==> src/rtl/ahb_bus_arbiter_if.sv <==
// Arbitration-side AHB signals shared by the masters' request logic and the bus arbiter.
// The master modport is the requesting side; the slave modport is the arbiter's view.
interface ahb_bus_arbiter_if #(
    parameter int MASTER_NUM = 4
);
    logic [MASTER_NUM-1:0] hbusreq;
    logic [MASTER_NUM-1:0] hlock;
    logic [1:0]            htrans;
    logic [2:0]            hburst;
    logic                  hready;
    logic [MASTER_NUM-1:0] hgrant;
    logic [3:0]            hmaster;
    logic                  hmastlock;

    modport master (
        output hbusreq, hlock, htrans, hburst, hready,
        input  hgrant, hmaster, hmastlock
    );

    modport slave (
        input  hbusreq, hlock, htrans, hburst, hready,
        output hgrant, hmaster, hmastlock
    );
endinterface

==> src/rtl/ahb_bus_arbiter.sv <==
// Round-robin AHB bus arbiter for up to 16 masters, holding the bus through
// fixed-length bursts and locked sequences; all outputs are registered.
module ahb_bus_arbiter #(
    parameter int MASTER_NUM     = 4,
    parameter int DEFAULT_MASTER = MASTER_NUM - 1
) (
    input  logic             hclk,
    input  logic             hreset,
    ahb_bus_arbiter_if.slave bus
);
    localparam logic [1:0] HTRANS_IDLE   = 2'd0;
    localparam logic [1:0] HTRANS_NONSEQ = 2'd2;
    localparam logic [1:0] HTRANS_SEQ    = 2'd3;
    localparam logic [MASTER_NUM-1:0] GRANT_ONE = {{(MASTER_NUM-1){1'b0}}, 1'b1};
    localparam logic [3:0] DEFAULT_IDX = 4'(DEFAULT_MASTER);

    typedef enum logic [1:0] {
        ST_ARB    = 2'd0,
        ST_BURST  = 2'd1,
        ST_LOCKED = 2'd2
    } state_e;

    state_e                state_q;
    logic [3:0]            cnt_q;
    logic [3:0]            rr_ptr_q;
    logic [3:0]            hmaster_q;
    logic [MASTER_NUM-1:0] hgrant_q;
    logic                  hmastlock_q;

    logic [3:0] owner_idx_s;
    logic [3:0] rr_win_s;
    logic       rr_found_s;
    logic       owner_lock_s;
    logic       win_lock_s;
    logic       arb_s;
    logic       burst_start_s;

    function automatic logic bit_at(input logic [MASTER_NUM-1:0] vec, input logic [3:0] idx);
        logic [MASTER_NUM-1:0] shifted;
        shifted = vec >> idx;
        return shifted[0];
    endfunction

    function automatic logic [3:0] grant_index(input logic [MASTER_NUM-1:0] grant);
        logic [3:0] idx;
        idx = 4'd0;
        for (int i = 0; i < MASTER_NUM; i++) begin
            idx = bit_at(grant, 4'(i)) ? 4'(i) : idx;
        end
        return idx;
    endfunction

    function automatic logic [3:0] rr_cand(input logic [3:0] ptr, input int k);
        return 4'((int'(ptr) + k) % MASTER_NUM);
    endfunction

    // Counter load value is the number of SEQ beats still to come after the NONSEQ.
    function automatic logic [3:0] burst_seq_beats(input logic [2:0] burst);
        case (burst)
            3'd2, 3'd3: return 4'd3;
            3'd4, 3'd5: return 4'd7;
            3'd6, 3'd7: return 4'd15;
            default:    return 4'd0;
        endcase
    endfunction

    // Round-robin winner: scan offsets from the far end so the nearest requester after the pointer wins.
    always_comb begin
        rr_win_s = DEFAULT_IDX;
        for (int k = MASTER_NUM; k >= 1; k--) begin
            rr_win_s = bit_at(bus.hbusreq, rr_cand(rr_ptr_q, k)) ? rr_cand(rr_ptr_q, k) : rr_win_s;
        end
        rr_found_s = |bus.hbusreq;
    end

    // Decide whether this cycle re-arbitrates or opens a fixed-length burst.
    always_comb begin
        owner_idx_s   = grant_index(hgrant_q);
        owner_lock_s  = bit_at(bus.hlock, owner_idx_s);
        win_lock_s    = bit_at(bus.hlock, rr_win_s);
        arb_s         = 1'b0;
        burst_start_s = 1'b0;
        if (bus.hready) begin
            case (state_q)
                ST_ARB: begin
                    if ((bus.htrans == HTRANS_NONSEQ) && (bus.hburst >= 3'd2)) begin
                        burst_start_s = 1'b1;
                    end else begin
                        arb_s = 1'b1;
                    end
                end
                ST_BURST: begin
                    if (((bus.htrans == HTRANS_SEQ) && (cnt_q == 4'd1)) ||
                        (bus.htrans == HTRANS_IDLE) || (bus.htrans == HTRANS_NONSEQ)) begin
                        arb_s = 1'b1;
                    end else begin
                        arb_s = 1'b0;
                    end
                end
                ST_LOCKED: arb_s = ~owner_lock_s;
                default:   arb_s = 1'b1;
            endcase
        end else begin
            arb_s = 1'b0;
        end
    end

    // Grant/ownership FSM; a stalled bus freezes every register.
    always_ff @(posedge hclk or negedge hreset) begin
        if (!hreset) begin
            state_q     <= ST_ARB;
            cnt_q       <= 4'd0;
            rr_ptr_q    <= DEFAULT_IDX;
            hgrant_q    <= GRANT_ONE << DEFAULT_IDX;
            hmaster_q   <= DEFAULT_IDX;
            hmastlock_q <= 1'b0;
        end else if (bus.hready) begin
            hmaster_q   <= owner_idx_s;
            hmastlock_q <= owner_lock_s;
            if (arb_s) begin
                hgrant_q <= GRANT_ONE << rr_win_s;
                if (rr_found_s) begin
                    rr_ptr_q <= rr_win_s;
                end
                state_q <= win_lock_s ? ST_LOCKED : ST_ARB;
                cnt_q   <= 4'd0;
            end else if (burst_start_s) begin
                state_q <= ST_BURST;
                cnt_q   <= burst_seq_beats(bus.hburst);
            end else if ((state_q == ST_BURST) && (bus.htrans == HTRANS_SEQ)) begin
                cnt_q <= cnt_q - 4'd1;
            end
        end
    end

    assign bus.hgrant    = hgrant_q;
    assign bus.hmaster   = hmaster_q;
    assign bus.hmastlock = hmastlock_q;
endmodule

==> src/flat_wrapper.sv <==
// flat-port wrapper written by rule: the top's interface ports become plain ports
module ahb_bus_arbiter_flat 
#(
    parameter int MASTER_NUM     = 4,
    parameter int DEFAULT_MASTER = MASTER_NUM - 1
)
  (hclk, hreset, bus_hbusreq, bus_hlock, bus_htrans, bus_hburst, bus_hready, bus_hgrant, bus_hmaster, bus_hmastlock);
  ahb_bus_arbiter_if #(.MASTER_NUM(MASTER_NUM)) bus_i ();
  input  logic hclk;
  input  logic hreset;
  input wire logic [$bits(bus_i.hbusreq)-1:0] bus_hbusreq;
  input wire logic [$bits(bus_i.hlock)-1:0] bus_hlock;
  input wire logic [$bits(bus_i.htrans)-1:0] bus_htrans;
  input wire logic [$bits(bus_i.hburst)-1:0] bus_hburst;
  input wire logic [$bits(bus_i.hready)-1:0] bus_hready;
  output wire logic [$bits(bus_i.hgrant)-1:0] bus_hgrant;
  output wire logic [$bits(bus_i.hmaster)-1:0] bus_hmaster;
  output wire logic [$bits(bus_i.hmastlock)-1:0] bus_hmastlock;
  assign bus_i.hbusreq = bus_hbusreq;
  assign bus_i.hlock = bus_hlock;
  assign bus_i.htrans = bus_htrans;
  assign bus_i.hburst = bus_hburst;
  assign bus_i.hready = bus_hready;
  assign bus_hgrant = bus_i.hgrant;
  assign bus_hmaster = bus_i.hmaster;
  assign bus_hmastlock = bus_i.hmastlock;
  ahb_bus_arbiter #(.MASTER_NUM(MASTER_NUM), .DEFAULT_MASTER(DEFAULT_MASTER)) u_core (.hclk(hclk), .hreset(hreset), .bus(bus_i));
endmodule
==> config.mk <==
export PLATFORM = ihp-sg13g2
export DESIGN_NAME = ahb_bus_arbiter_flat
export DESIGN_NICKNAME = d
export VERILOG_FILES = /design/src/rtl/ahb_bus_arbiter_if.sv /design/src/rtl/ahb_bus_arbiter.sv /design/src/flat_wrapper.sv
export SDC_FILE = /design/constraint.sdc
export NUM_CORES = 1
export LEC_CHECK = 0
export ABC_AREA = 1
export BUFFER_PORTS_ARGS = -buffer_cell sg13g2_buf_4
export CORE_AREA = 30 30 93 96
export CTS_BUF_LIST = sg13g2_buf_4 sg13g2_buf_8
export DETAILED_ROUTE_END_ITERATION = 8
export DIE_AREA = 0 0 123 126
export GPL_ROUTABILITY_DRIVEN = 0
export MAX_ROUTING_LAYER = Metal4
export PLACE_DENSITY = 0.74
export SETUP_SLACK_MARGIN = 0.3
export SLEW_MARGIN = 20
export SYNTH_ARGS = -nofsm -noshare
export SYNTH_HDL_FRONTEND = slang
export SYNTH_SLANG_ARGS = --single-unit
export TNS_END_PERCENT = 100
==> constraint.sdc <==
create_clock -name hclk -period 3 [get_ports hclk]
set_clock_uncertainty 0.05 [all_clocks]
set_input_delay 0.15 -clock hclk [delete_from_list [all_inputs] [get_ports hclk]]
set_output_delay 0.15 -clock hclk [all_outputs]
set_load 0.1 [all_outputs]
==> results of run 1 <==
-- stage by stage --
stage          hold slack (ns)  util [%]
6_report                 0.127      57.2
5_1_grt                  0.121      57.2
4_1_cts                  0.123      57.2
3_5_place_dp             0.235      55.3
3_3_place_gp             0.236      55.3
2_1_floorplan            0.197         -
-- placed cells by master (no fill, tap or decap) --
cell type,synthesis,final
nand2_1,42,42
buf_4,1,26
nand3_1,18,18
dfrbpq_1,15,15
nand2_2,11,11
o21ai_1,10,10
inv_1,8,9
a21oi_1,9,9
nor2_1,8,8
nor2b_1,6,6
inv_2,4,4
buf_1,4,4
nor3_1,3,3
xnor2_1,3,3
a21o_1,2,2
xor2_1,2,2
tielo,1,2
and2_2,1,1
nor2_2,1,1
nor4_1,1,1
or2_1,1,1
nand4_1,1,1
a22oi_1,1,1
-- cell usage after synthesis --
cell      instances
nor2_2            1
xnor2_1           3
tielo             1
buf_4             1
dfrbpq_1         15
nor3_1            3
nor4_1            1
a22oi_1           1
xor2_1            2
buf_1             4
nor2b_1           6
a21o_1            2
nand3_1          18
o21ai_1          10
buf_8             1
nand2_2          11
nand4_1           1
inv_1             8
and2_2            1
nor2_1            8
inv_2             4
nand2_1          42
or2_1             1
a21oi_1           9
-- metal layers --
| layer | up-vias | track usage, % | wire (um) |
|---|---|---|---|
| Metal5 | - | - | 0 |
| Metal2 | 440 | 8.43 | 1980 |
| Metal4 | 0 | 0 | 60 |
| Metal3 | 14 | 5.65 | 1710 |
| Metal1 | 560 | - | - |
-- flip-flops by register name (all words and copies together), names as in the netlist --
signal	count
u_core.cnt_q	4
u_core.bus.hgrant	4
u_core.bus.hmastlock	1
u_core.rr_ptr_q	2
u_core.state_q	2
u_core.bus.hmaster	2
-- worst max path at each step --
stage / from / end / slack (ns)
6_report: u_core.rr_ptr_q[0] / u_core.state_q[1] / 1.59
5_1_grt: u_core.rr_ptr_q[0] / u_core.state_q[1] / 1.42
4_1_cts: u_core.rr_ptr_q[0] / u_core.state_q[1] / 1.60
3_5_place_dp: u_core.rr_ptr_q[0] / u_core.state_q[1] / 1.60
3_3_place_gp: u_core.rr_ptr_q[0] / u_core.state_q[1] / 1.64
2_1_floorplan: u_core.bus.hgrant[1] / u_core.cnt_q[1] / 1.57
-- power by group --
| part | total [W] | internal (W) | switching, W |
|---|---|---|---|
| Clock | 0.000109 | 0.0000620 | 0.0000467 |
| Sequential | 0.000448 | 0.000394 | 0.0000541 |
| Combinational | 0.000627 | 0.000214 | 0.000414 |
-- logic make-up (layout without fill, tap and decap cells) --
| logic type | Yosys count | after routing |
|---|---|---|
| other cells | 1 | 2 |
| buf+inv | 18 | 43 |
| flops | 15 | 15 |
| simple gates | 93 | 93 |
| xor+xnor | 5 | 5 |
| compound gates | 22 | 22 |
-- cell type report --
| cell class | instances | area (um2) | share of cell area, % |
|---|---|---|---|
| Multi-Input combinational cell | 120 | 1060 | 46.2 |
| Clock buffer | 5 | 72.6 | 3.16 |
| Tie cell | 2 | 14.5 | 0.632 |
| Clock inverter | 1 | 5.44 | 0.237 |
| Sequential cell | 15 | 735 | 32.0 |
| Timing Repair Buffer | 25 | 334 | 14.5 |
| Inverter | 12 | 72.6 | 3.16 |
-- worst max-delay path, stage by stage (launching register included) --
cell      delay, ns
dfrbpq_1       0.24
buf_1          0.17
inv_2          0.08
nand2_1        0.05
nand2_2        0.08
nand2_2        0.05
and2_2         0.12
nand2_2        0.06
nand2_1        0.04
nand2_1        0.11
nand3_1        0.07
nand3_1        0.08
nor2b_1        0.07
nor2b_1        0.04
==> run metrics, run 1 <==
DR vias/cell 5.63; Die W 123 um; Routed Antenna Nets 0; RSZ-0062 raised after global routing false; clk buf depth 2; maxcap violations 0; Data required, critical path 3.02 ns; TNS Setup 0 ns; number of fill cells in the layout 238; WHS Path Cells 3; post-CTS setup buffer count 0; Synth top area share 37.8%; HP Start bus_hready; Final Cell Area 0.00230 mm2; Reg-to-Reg End u_core.state_q[1]; NumNets Final 197; Max VDD drop 6440 uV; Post-DP Area 0.00222 mm2; max-fanout violation count 0; warnings from Yosys 1; Via Count 1014; root buffer cell buf_4; first-pass GRT wire length 6070 um; Initial Util 48.5%; largest family of logic cells by synthesized area simple AND/OR/NAND/NOR gates; critical path class reg -> reg; PD cells 516 mW/mm2; Tmin final 1.41 ns; Synth Area per Inst 12.6 um2; core area 0.00401 mm2; Critical Path Start Type register; hold endpoint u_core.cnt_q[2]; Well Taps 0; setup ws final 1.59 ns; Worst Hold Class in -> reg; vias in the first global route 1034; Inst Count DP 174; worst path arrival time 1.43 ns; Max Clock Freq 708 MHz; sequential area share after synthesis 37.8%; XOR/XNOR Fraction of Synth Area 3.73%; fin crit share 47.1%; Seq cells post-synth 15; Diodes inserted 0; crit path max fanout 7; simple-gate share of the synthesized area 40.2%; setup violators final 0; DRC Markers 0; status complete, no violations; GRT Util Overall 4.79%; total power 0.00118 W; final hold vios 0; CTS tree done; TritonRoute pass-1 iters 4; setup slack, reg-to-reg 1.59 ns; Std-Cell Rows 17; Ports 25; distinct cell type count after synthesis 24; H-tree Lvls 2; total grt overflow 0; Sink Count 15; pin count of the biggest net entering global routing 9; die height 126 um; worst relative slew slack 85.2%; Layout Cells excl Fill 180; Synth area leader dfrbpq_1; complex-gate fraction of the synthesized area 10.7%; worst skew pair latency 0.18 ns; ranking of synthesized cells by area dfrbpq_1, nand2_1, nand3_1, nand2_2, o21ai_1; drt initial violations 30; post-CTS sizing 0; WL/cell 20.9 um; DIE AREA 0.0155 mm2; layout cell share with drive strength beyond 1 23.9%; IO buf count 21; worst r2r src u_core.rr_ptr_q[0]; detailed placement HPWL 3170 um; Lkg Pwr 117 nW; initial antenna violation count 0; Synth Cell Area 0.00194 mm2; Slew Viols, Final 0; clock slew at reported path FFs 0.04 ns; Critical Path End Type register; Cells after Synth 154; Detailed Route WL 3760 um; total CTS buffers 5; Register-to-Register Path Depth 13; DP Worst Slack 1.60 ns; mux contribution to synthesized area 0%; slew at the pin closest to its max-slew limit 0.371 ns; Layout area overhead 18.1%; Hold-fix buffers, CTS 0
(Power assumes the default switching activity.)
==> run 2, diff against run 1 <==
--- a/config.mk
+++ b/config.mk
@@ -5,7 +5,7 @@
 export SDC_FILE = /design/constraint.sdc
 export NUM_CORES = 1
 export LEC_CHECK = 0
-export ABC_AREA = 1
+export ABC_AREA = 0
 export BUFFER_PORTS_ARGS = -buffer_cell sg13g2_buf_4
 export CORE_AREA = 30 30 93 96
 export CTS_BUF_LIST = sg13g2_buf_4 sg13g2_buf_8
@@ -13,7 +13,7 @@
 export DIE_AREA = 0 0 123 126
 export GPL_ROUTABILITY_DRIVEN = 0
 export MAX_ROUTING_LAYER = Metal4
-export PLACE_DENSITY = 0.74
+export PLACE_DENSITY = 0.68
 export SETUP_SLACK_MARGIN = 0.3
 export SLEW_MARGIN = 20
 export SYNTH_ARGS = -nofsm -noshare
==> constraint.sdc (replaced) <==
create_clock -name hclk -period 1.4 [get_ports hclk]
set_clock_uncertainty 0.05 [all_clocks]
set_input_delay 0.07 -clock hclk [delete_from_list [all_inputs] [get_ports hclk]]
set_output_delay 0.07 -clock hclk [all_outputs]
set_load 0.1 [all_outputs]
==> run 2 against run 1 <==
Against the previous run:
- cell area rose by 1.7%
- first-iteration DRC count rose by 100%
- register-to-register slack got worse by 1.4 ns
==> run metrics, run 2 <==
Seq cells post-synth 15 (unchanged); ranking of synthesized cells by area dfrbpq_1, mux2_1, o21ai_1, inv_1, nand3_1; Reg-to-Reg End u_core.rr_ptr_q[0]; status complete, no violations; Combinational Power Share 49.1% (-3.9 points); Diodes inserted 0 (unchanged); die height 126 um (unchanged); CTS tree done; Well Taps 0 (unchanged); Metal3 Track Usage GR 4.55% (-1.1 points); synth cell count leaders dfrbpq_1, inv_1, o21ai_1; H-tree Lvls 2 (unchanged); Layout Cells excl Fill 164 (-8.9%); worst-path cell chain nor2b_2 -> nand3_1 -> a221oi_1 -> buf_2 -> o21ai_1 -> mux2_1; TritonRoute pass-1 iters 4 (unchanged); first-pass GRT wire length 5850 um (-3.7%); Top FF cell, synth dfrbpq_1; clock slew at reported path FFs 0.04 ns (about the same); Worst Hold Class in -> reg; WHS Path Cells 2 (-1); Max stage delay on crit path 0.20 ns (-0.04 ns); Hold-fix buffers, CTS 0 (unchanged); Synth top area share 42.7% (+4.9 points); Critical Path End Type register; most frequent cells in the layout buf_4, buf_1, inv_1; max-fanout violation count 0 (unchanged); pin count of the biggest net entering global routing 9 (unchanged); slew at the pin closest to its max-slew limit 0.254 ns (-0.117 ns); Detailed Route WL 3690 um (-1.9%); IO buf count 21 (unchanged); sequential area share after synthesis 42.7% (+4.9 points); HP Start bus_hready; Max Clock Freq 858 MHz (+21%); final hold vios 0 (unchanged); worst path arrival time 1.18 ns (-0.25 ns); distinct cell type count after synthesis 29 (+21%); Switching Share 36.0% (-7.4 points); Synth area leader dfrbpq_1; Sink Count 15 (unchanged); sw power 0.000835 W (+62%); Core Util, Final 58.2% (+1.0 points); DR vias/cell 5.64 (+0.12%); TNS Setup 0 ns (unchanged); Lkg Pwr 117 nW (-0.39%); PD cells 993 mW/mm2 (+92%); Critical Path Start Type register; Slew Viols, Final 0 (unchanged); Reg power frac 40.6% (+2.8 points); Final Cell Area 0.00234 mm2 (+1.7%); most common cell in the netlist dfrbpq_1; DIE AREA 0.0155 mm2 (unchanged); setup violators final 0 (unchanged); GR Util Metal4 0% (unchanged); crit path buf inv count 1 (-1); setup slack, reg-to-reg 0.23 ns (-1.35 ns); NumNets Final 180 (-8.6%); Initial Util 42.9% (-5.6 points); layout cell share with drive strength beyond 1 27.4% (+3.6 points); Post-DP Area 0.00204 mm2 (-7.9%); Cells after Synth 112 (-27%); Synth Area per Inst 15.4 um2 (+22%); Die W 123 um (unchanged); hold endpoint u_core.state_q[0]; Ports 25 (unchanged); gr busiest metal Metal2; Pint 0.00148 W (+120%); warnings from Yosys 1 (unchanged); Metal2 GRT Util 9.41% (+0.99 points); clk buf depth 2 (unchanged); vias in the first global route 954 (-7.7%); worst relative slew slack 89.9% (+4.7 points); DRC Markers 0 (unchanged); Crit path depth 6 (-7); Std-Cell Rows 17 (unchanged); maxcap violations 0 (unchanged); Tmin final 1.17 ns (-0.248 ns); RSZ-0062 raised after global routing true; slowest cell on the critical path dfrbpq_2; core area 0.00401 mm2 (unchanged); Max VDD drop 6610 uV (+2.6%); Synth Cell Area 0.00172 mm2 (-11%); critical path class reg -> reg; detailed placement HPWL 2890 um (-8.9%); Data required, critical path 1.42 ns (-1.60 ns); Via Count 925 (-8.8%); Register-to-Register Path Depth 6 (-7); Clock power frac 10.3% (+1.1 points); Inst Count DP 136 (-22%); Routed Antenna Nets 0 (unchanged); drt initial violations 60 (+100%); most common cell after layout, fill and taps aside buf_4; worst skew pair latency 0.19 ns (about the same); WL/cell 22.5 um (+7.7%); worst r2r src u_core.bus.hgrant[3]; root buffer cell buf_4; Layout area overhead 35.8%; CP delay by family, top compound AO/OA/AOI/OAI gates; fin crit share 83.2% (+36 points); crit path max fanout 5 (-2); total grt overflow 0 (unchanged); total power 0.00232 W (+96%); GRT Util Overall 4.64% (-0.14 points); initial antenna violation count 0 (unchanged); total CTS buffers 5 (unchanged)
==> run 2: cell count changes in the layout (fill, tap and decap cells not counted), sizes merged, moves of 6 or more <==
cell and delta:
nand2 -48, a21oi -6, buf +24, mux2 +8, nand2b +6, nand3 -11
==> run 2: layout make-up <==
type                            count  area (um2)
Fill cell                         233        1670
Inverter                           12        65.3
Sequential cell                    15         742
Tie cell                            2        14.5
Clock buffer                        5        72.6
Timing Repair Buffer               49         530
Multi-Input combinational cell     79         900
Clock inverter                      2        10.9
==> run 2: logic make-up after synthesis <==
logic type	share of synthesized area, %
muxes	10.7
AOI/OAI and AO/OA	11.3
buffers and inverters	6.33
other	0.422
and+or+nand+nor	28.6
DFF	42.7
==> run 2: worst max path at each step <==
stage | from | end
global route | u_core.state_q[1] | u_core.rr_ptr_q[0]
CTS | u_core.bus.hgrant[3] | u_core.rr_ptr_q[0]
finish | u_core.bus.hgrant[3] | u_core.rr_ptr_q[0]
global placement | u_core.bus.hgrant[3] | u_core.rr_ptr_q[1]
detailed placement | u_core.bus.hgrant[3] | u_core.rr_ptr_q[0]
floorplan | u_core.bus.hgrant[2] | u_core.bus.hgrant[0]
==> run 2: per-layer routing <==
metal / share of wire [%] / wire (um)
Metal2: 61 / 2260
Metal3: 38 / 1390
Metal4: 0.98 / 36
Metal5: 0 / 0
==> run 2: what timing repair did <==
item | 4_1_cts | 5_1_grt
resized for setup | 6 | 3
pin swaps | 7 | 6
setup buffers | 15 | 6
endpoints found under the setup margin | 11 | 12
==> run 2: power by group through the flow <==
stage | Clock [W] | Combinational (W) | Sequential (W)
after CTS | 0.000241 | 0.00109 | 0.000950
final | 0.000238 | 0.00114 | 0.000941
after detailed placement | 0 | 0.000978 | 0.000953
after floorplan | 0 | 0.000600 | 0.00108
after global routing | 0.000262 | 0.00122 | 0.000959
after global placement | 0 | 0.000968 | 0.000947
==> run 2: stage by stage <==
| stage | setup slack, ns | hold slack, ns |
|---|---|---|
| global placement | 0.122 | 0.192 |
| global route | 0.152 | 0.00652 |
| detailed placement | 0.102 | 0.196 |
| floorplan | 0.0667 | 0.117 |
| CTS | 0.245 | 0.00585 |
| finish | 0.235 | 0.00290 |
==> run 3, diff against run 2 <==
==> constraint.sdc (replaced) <==
create_clock -name hclk -period 1.09 [get_ports hclk]
set_clock_uncertainty 0.05 [all_clocks]
set_input_delay 0.0545 -clock hclk [delete_from_list [all_inputs] [get_ports hclk]]
set_output_delay 0.0545 -clock hclk [all_outputs]
set_load 0.1 [all_outputs]
==> run 3 against run 2 <==
Against the previous run:
- the run now ends with negative setup slack unresolved
- sequential power up 28%
- flip-flop and latch count unchanged
- combinational power up 46%
- count of clock-buffer cells in the layout unchanged
- worst hold slack about the same
- die area unchanged
- non-clock buffer count up 14
- setup slack worse by 0.36 ns
- utilization up 3.8 points
- first-iteration DRC count up 37%
- total power up 37%
- largest cell class unchanged
- highest routed layer unchanged
==> run metrics, run 3 (synthesized netlist as in run 2, its figures left out) <==
fin crit share 112% (+28 points); Max stage delay on crit path 0.23 ns (+0.03 ns); Metal2 GRT Util 10.2% (+0.84 points); Die W 123 um (unchanged); Routed Antenna Nets 0 (unchanged); initial antenna violation count 0 (unchanged); Ports 25 (unchanged); Reg power frac 37.7% (-2.9 points); Layout Cells excl Fill 179 (+9.1%); worst path arrival time 1.24 ns (+0.06 ns); detailed placement HPWL 3220 um (+12%); setup violators final 12 (+12); NumNets Final 194 (+7.8%); Well Taps 0 (unchanged); pin count of the biggest net entering global routing 9 (unchanged); DR vias/cell 5.58 (-1.1%); layout cell share with drive strength beyond 1 27.9% (+0.49 points); Combinational Power Share 52.3% (+3.2 points); total grt overflow 0 (unchanged); total CTS buffers 5 (unchanged); GR Util Metal4 0.120% (+0.12 points); WL/cell 22.4 um (-0.41%); Switching Share 36.2% (+0.16 points); HP Start bus_hready; Slew Viols, Final 0 (unchanged); first-pass GRT wire length 6390 um (+9.2%); GRT Util Overall 5.07% (+0.43 points); setup ws final -0.126 ns (-0.360 ns); Metal3 Track Usage GR 4.91% (+0.36 points); gr busiest metal Metal2; Max VDD drop 20100 uV (+200%); clk buf depth 2 (unchanged); worst relative slew slack 90.6% (+0.73 points); root buffer cell buf_4; worst skew pair latency 0.18 ns (about the same); Diodes inserted 0 (unchanged); crit path max fanout 3 (-2); Tmin final 1.22 ns (+0.0504 ns); final hold vios 0 (unchanged); Clock power frac 10.0% (-0.3 points); sw power 0.00115 W (+38%); slew at the pin closest to its max-slew limit 0.235 ns (-0.0184 ns); die height 126 um (unchanged); Initial Util 42.9% (unchanged); Worst Hold Class in -> reg; DRC Markers 0 (unchanged); maxcap violations 0 (unchanged); H-tree Lvls 2 (unchanged); Lkg Pwr 112 nW (-4.6%); worst r2r src u_core.bus.hgrant[2]; CTS tree done; status finished with violations; Std-Cell Rows 17 (unchanged); IO buf count 21 (unchanged); slowest cell on the critical path a221oi_1; RSZ-0062 raised after global routing true; TNS Setup -1.20 ns (-1.20 ns); Layout area overhead 44.5%; drt initial violations 82 (+37%); max-fanout violation count 0 (unchanged); DIE AREA 0.0155 mm2 (unchanged); Critical Path End Type register; Data required, critical path 1.11 ns (-0.31 ns); worst-path cell chain nand3b_1 -> and3_1 -> a221oi_1 -> buf_1 -> o21ai_1 -> mux2_1; critical path class reg -> reg; core area 0.00401 mm2 (unchanged); Via Count 998 (+7.9%); Pint 0.00203 W (+37%); CP startpoint u_core.bus.hgrant[2]; Detailed Route WL 4010 um (+8.7%); clock slew at reported path FFs 0.04 ns (about the same); Inst Count DP 159 (+17%); PD cells 1280 mW/mm2 (+29%); failing checks negative setup slack; Sink Count 15 (unchanged); vias in the first global route 1053 (+10%); Critical Path Start Type register; TritonRoute pass-1 iters 4 (unchanged); most common cell after layout, fill and taps aside buf_1; Max Clock Freq 822 MHz (-4.1%); most frequent cells in the layout buf_1, buf_4, inv_1
## run 3: final cells by class
type	count	area (um2)
Clock inverter	3	16.3
Tie cell	2	14.5
Fill cell	215	1520
Clock buffer	5	72.6
Timing Repair Buffer	63	664
Multi-Input combinational cell	79	907
Inverter	12	65.3
Sequential cell	15	746
## run 3: timing repair
| action | in CTS | in global routing |
|---|---|---|
| setup buffers | 10 | 1 |
| pin swaps | 7 | 2 |
| hold buffers | 1 | 0 |
| endpoints found under the hold margin | 1 | 0 |
| endpoints found under the setup margin | 13 | 17 |
| gates resized for setup | 9 | 7 |
## run 3: through the flow
stage	setup slack (ns)	total power (W)	hold WS (ns)	util, %	area (um2)
after floorplan	-0.243	0.00217	0.102	-	1740
after detailed placement	-0.109	0.00265	0.190	55.5	2230
after CTS	-0.0756	0.00311	0.00197	60.9	2440
final	-0.126	0.00318	0.00297	62.0	2490
after global routing	-0.207	0.00334	0.000893	62.0	2490
after global placement	-0.0392	0.00262	0.187	55.5	2230
## run 3: final timing paths
check | to | slack (ns) | depth (start not counted)
hold / removal | u_core.cnt_q[1] | 0.003 | 2
setup / recovery | u_core.rr_ptr_q[1] | -0.13 | 6
hold reg to reg | u_core.bus.hmastlock | 0.25 | 2
max in group asynchronous | u_core.bus.hmaster[0] | 0.66 | 2
setup reg to reg | u_core.rr_ptr_q[1] | -0.13 | 6
min in group asynchronous | u_core.state_q[0] | 0.03 | 1
## run 3: critical path, delay by kind of cell (launching register included)
| family | cells | cell delay (ns) |
|---|---|---|
| multiplexers | 1 | 0.15 |
| buffers and inverters | 1 | 0.13 |
| AO/OA/AOI/OAI | 2 | 0.33 |
| AND/OR/NAND/NOR | 2 | 0.24 |
| flip-flops | 1 | 0.20 |
## run 3: power groups by stage
stage | logic [W] | clock network (W) | registers [W]
4_1_cts | 0.00159 | 0.000327 | 0.00119
3_5_place_dp | 0.00147 | 0 | 0.00119
2_1_floorplan | 0.000776 | 0 | 0.00139
3_3_place_gp | 0.00144 | 0 | 0.00118
5_1_grt | 0.00177 | 0.000352 | 0.00122
6_report | 0.00166 | 0.000317 | 0.00120
## run 3: routing by layer
layer,vias up,part of all wire [%],wire length (um)
Metal5,-,0,0
Metal4,0,3.0,121
Metal3,26,37,1470
Metal2,437,60,2410
Metal1,535,-,-
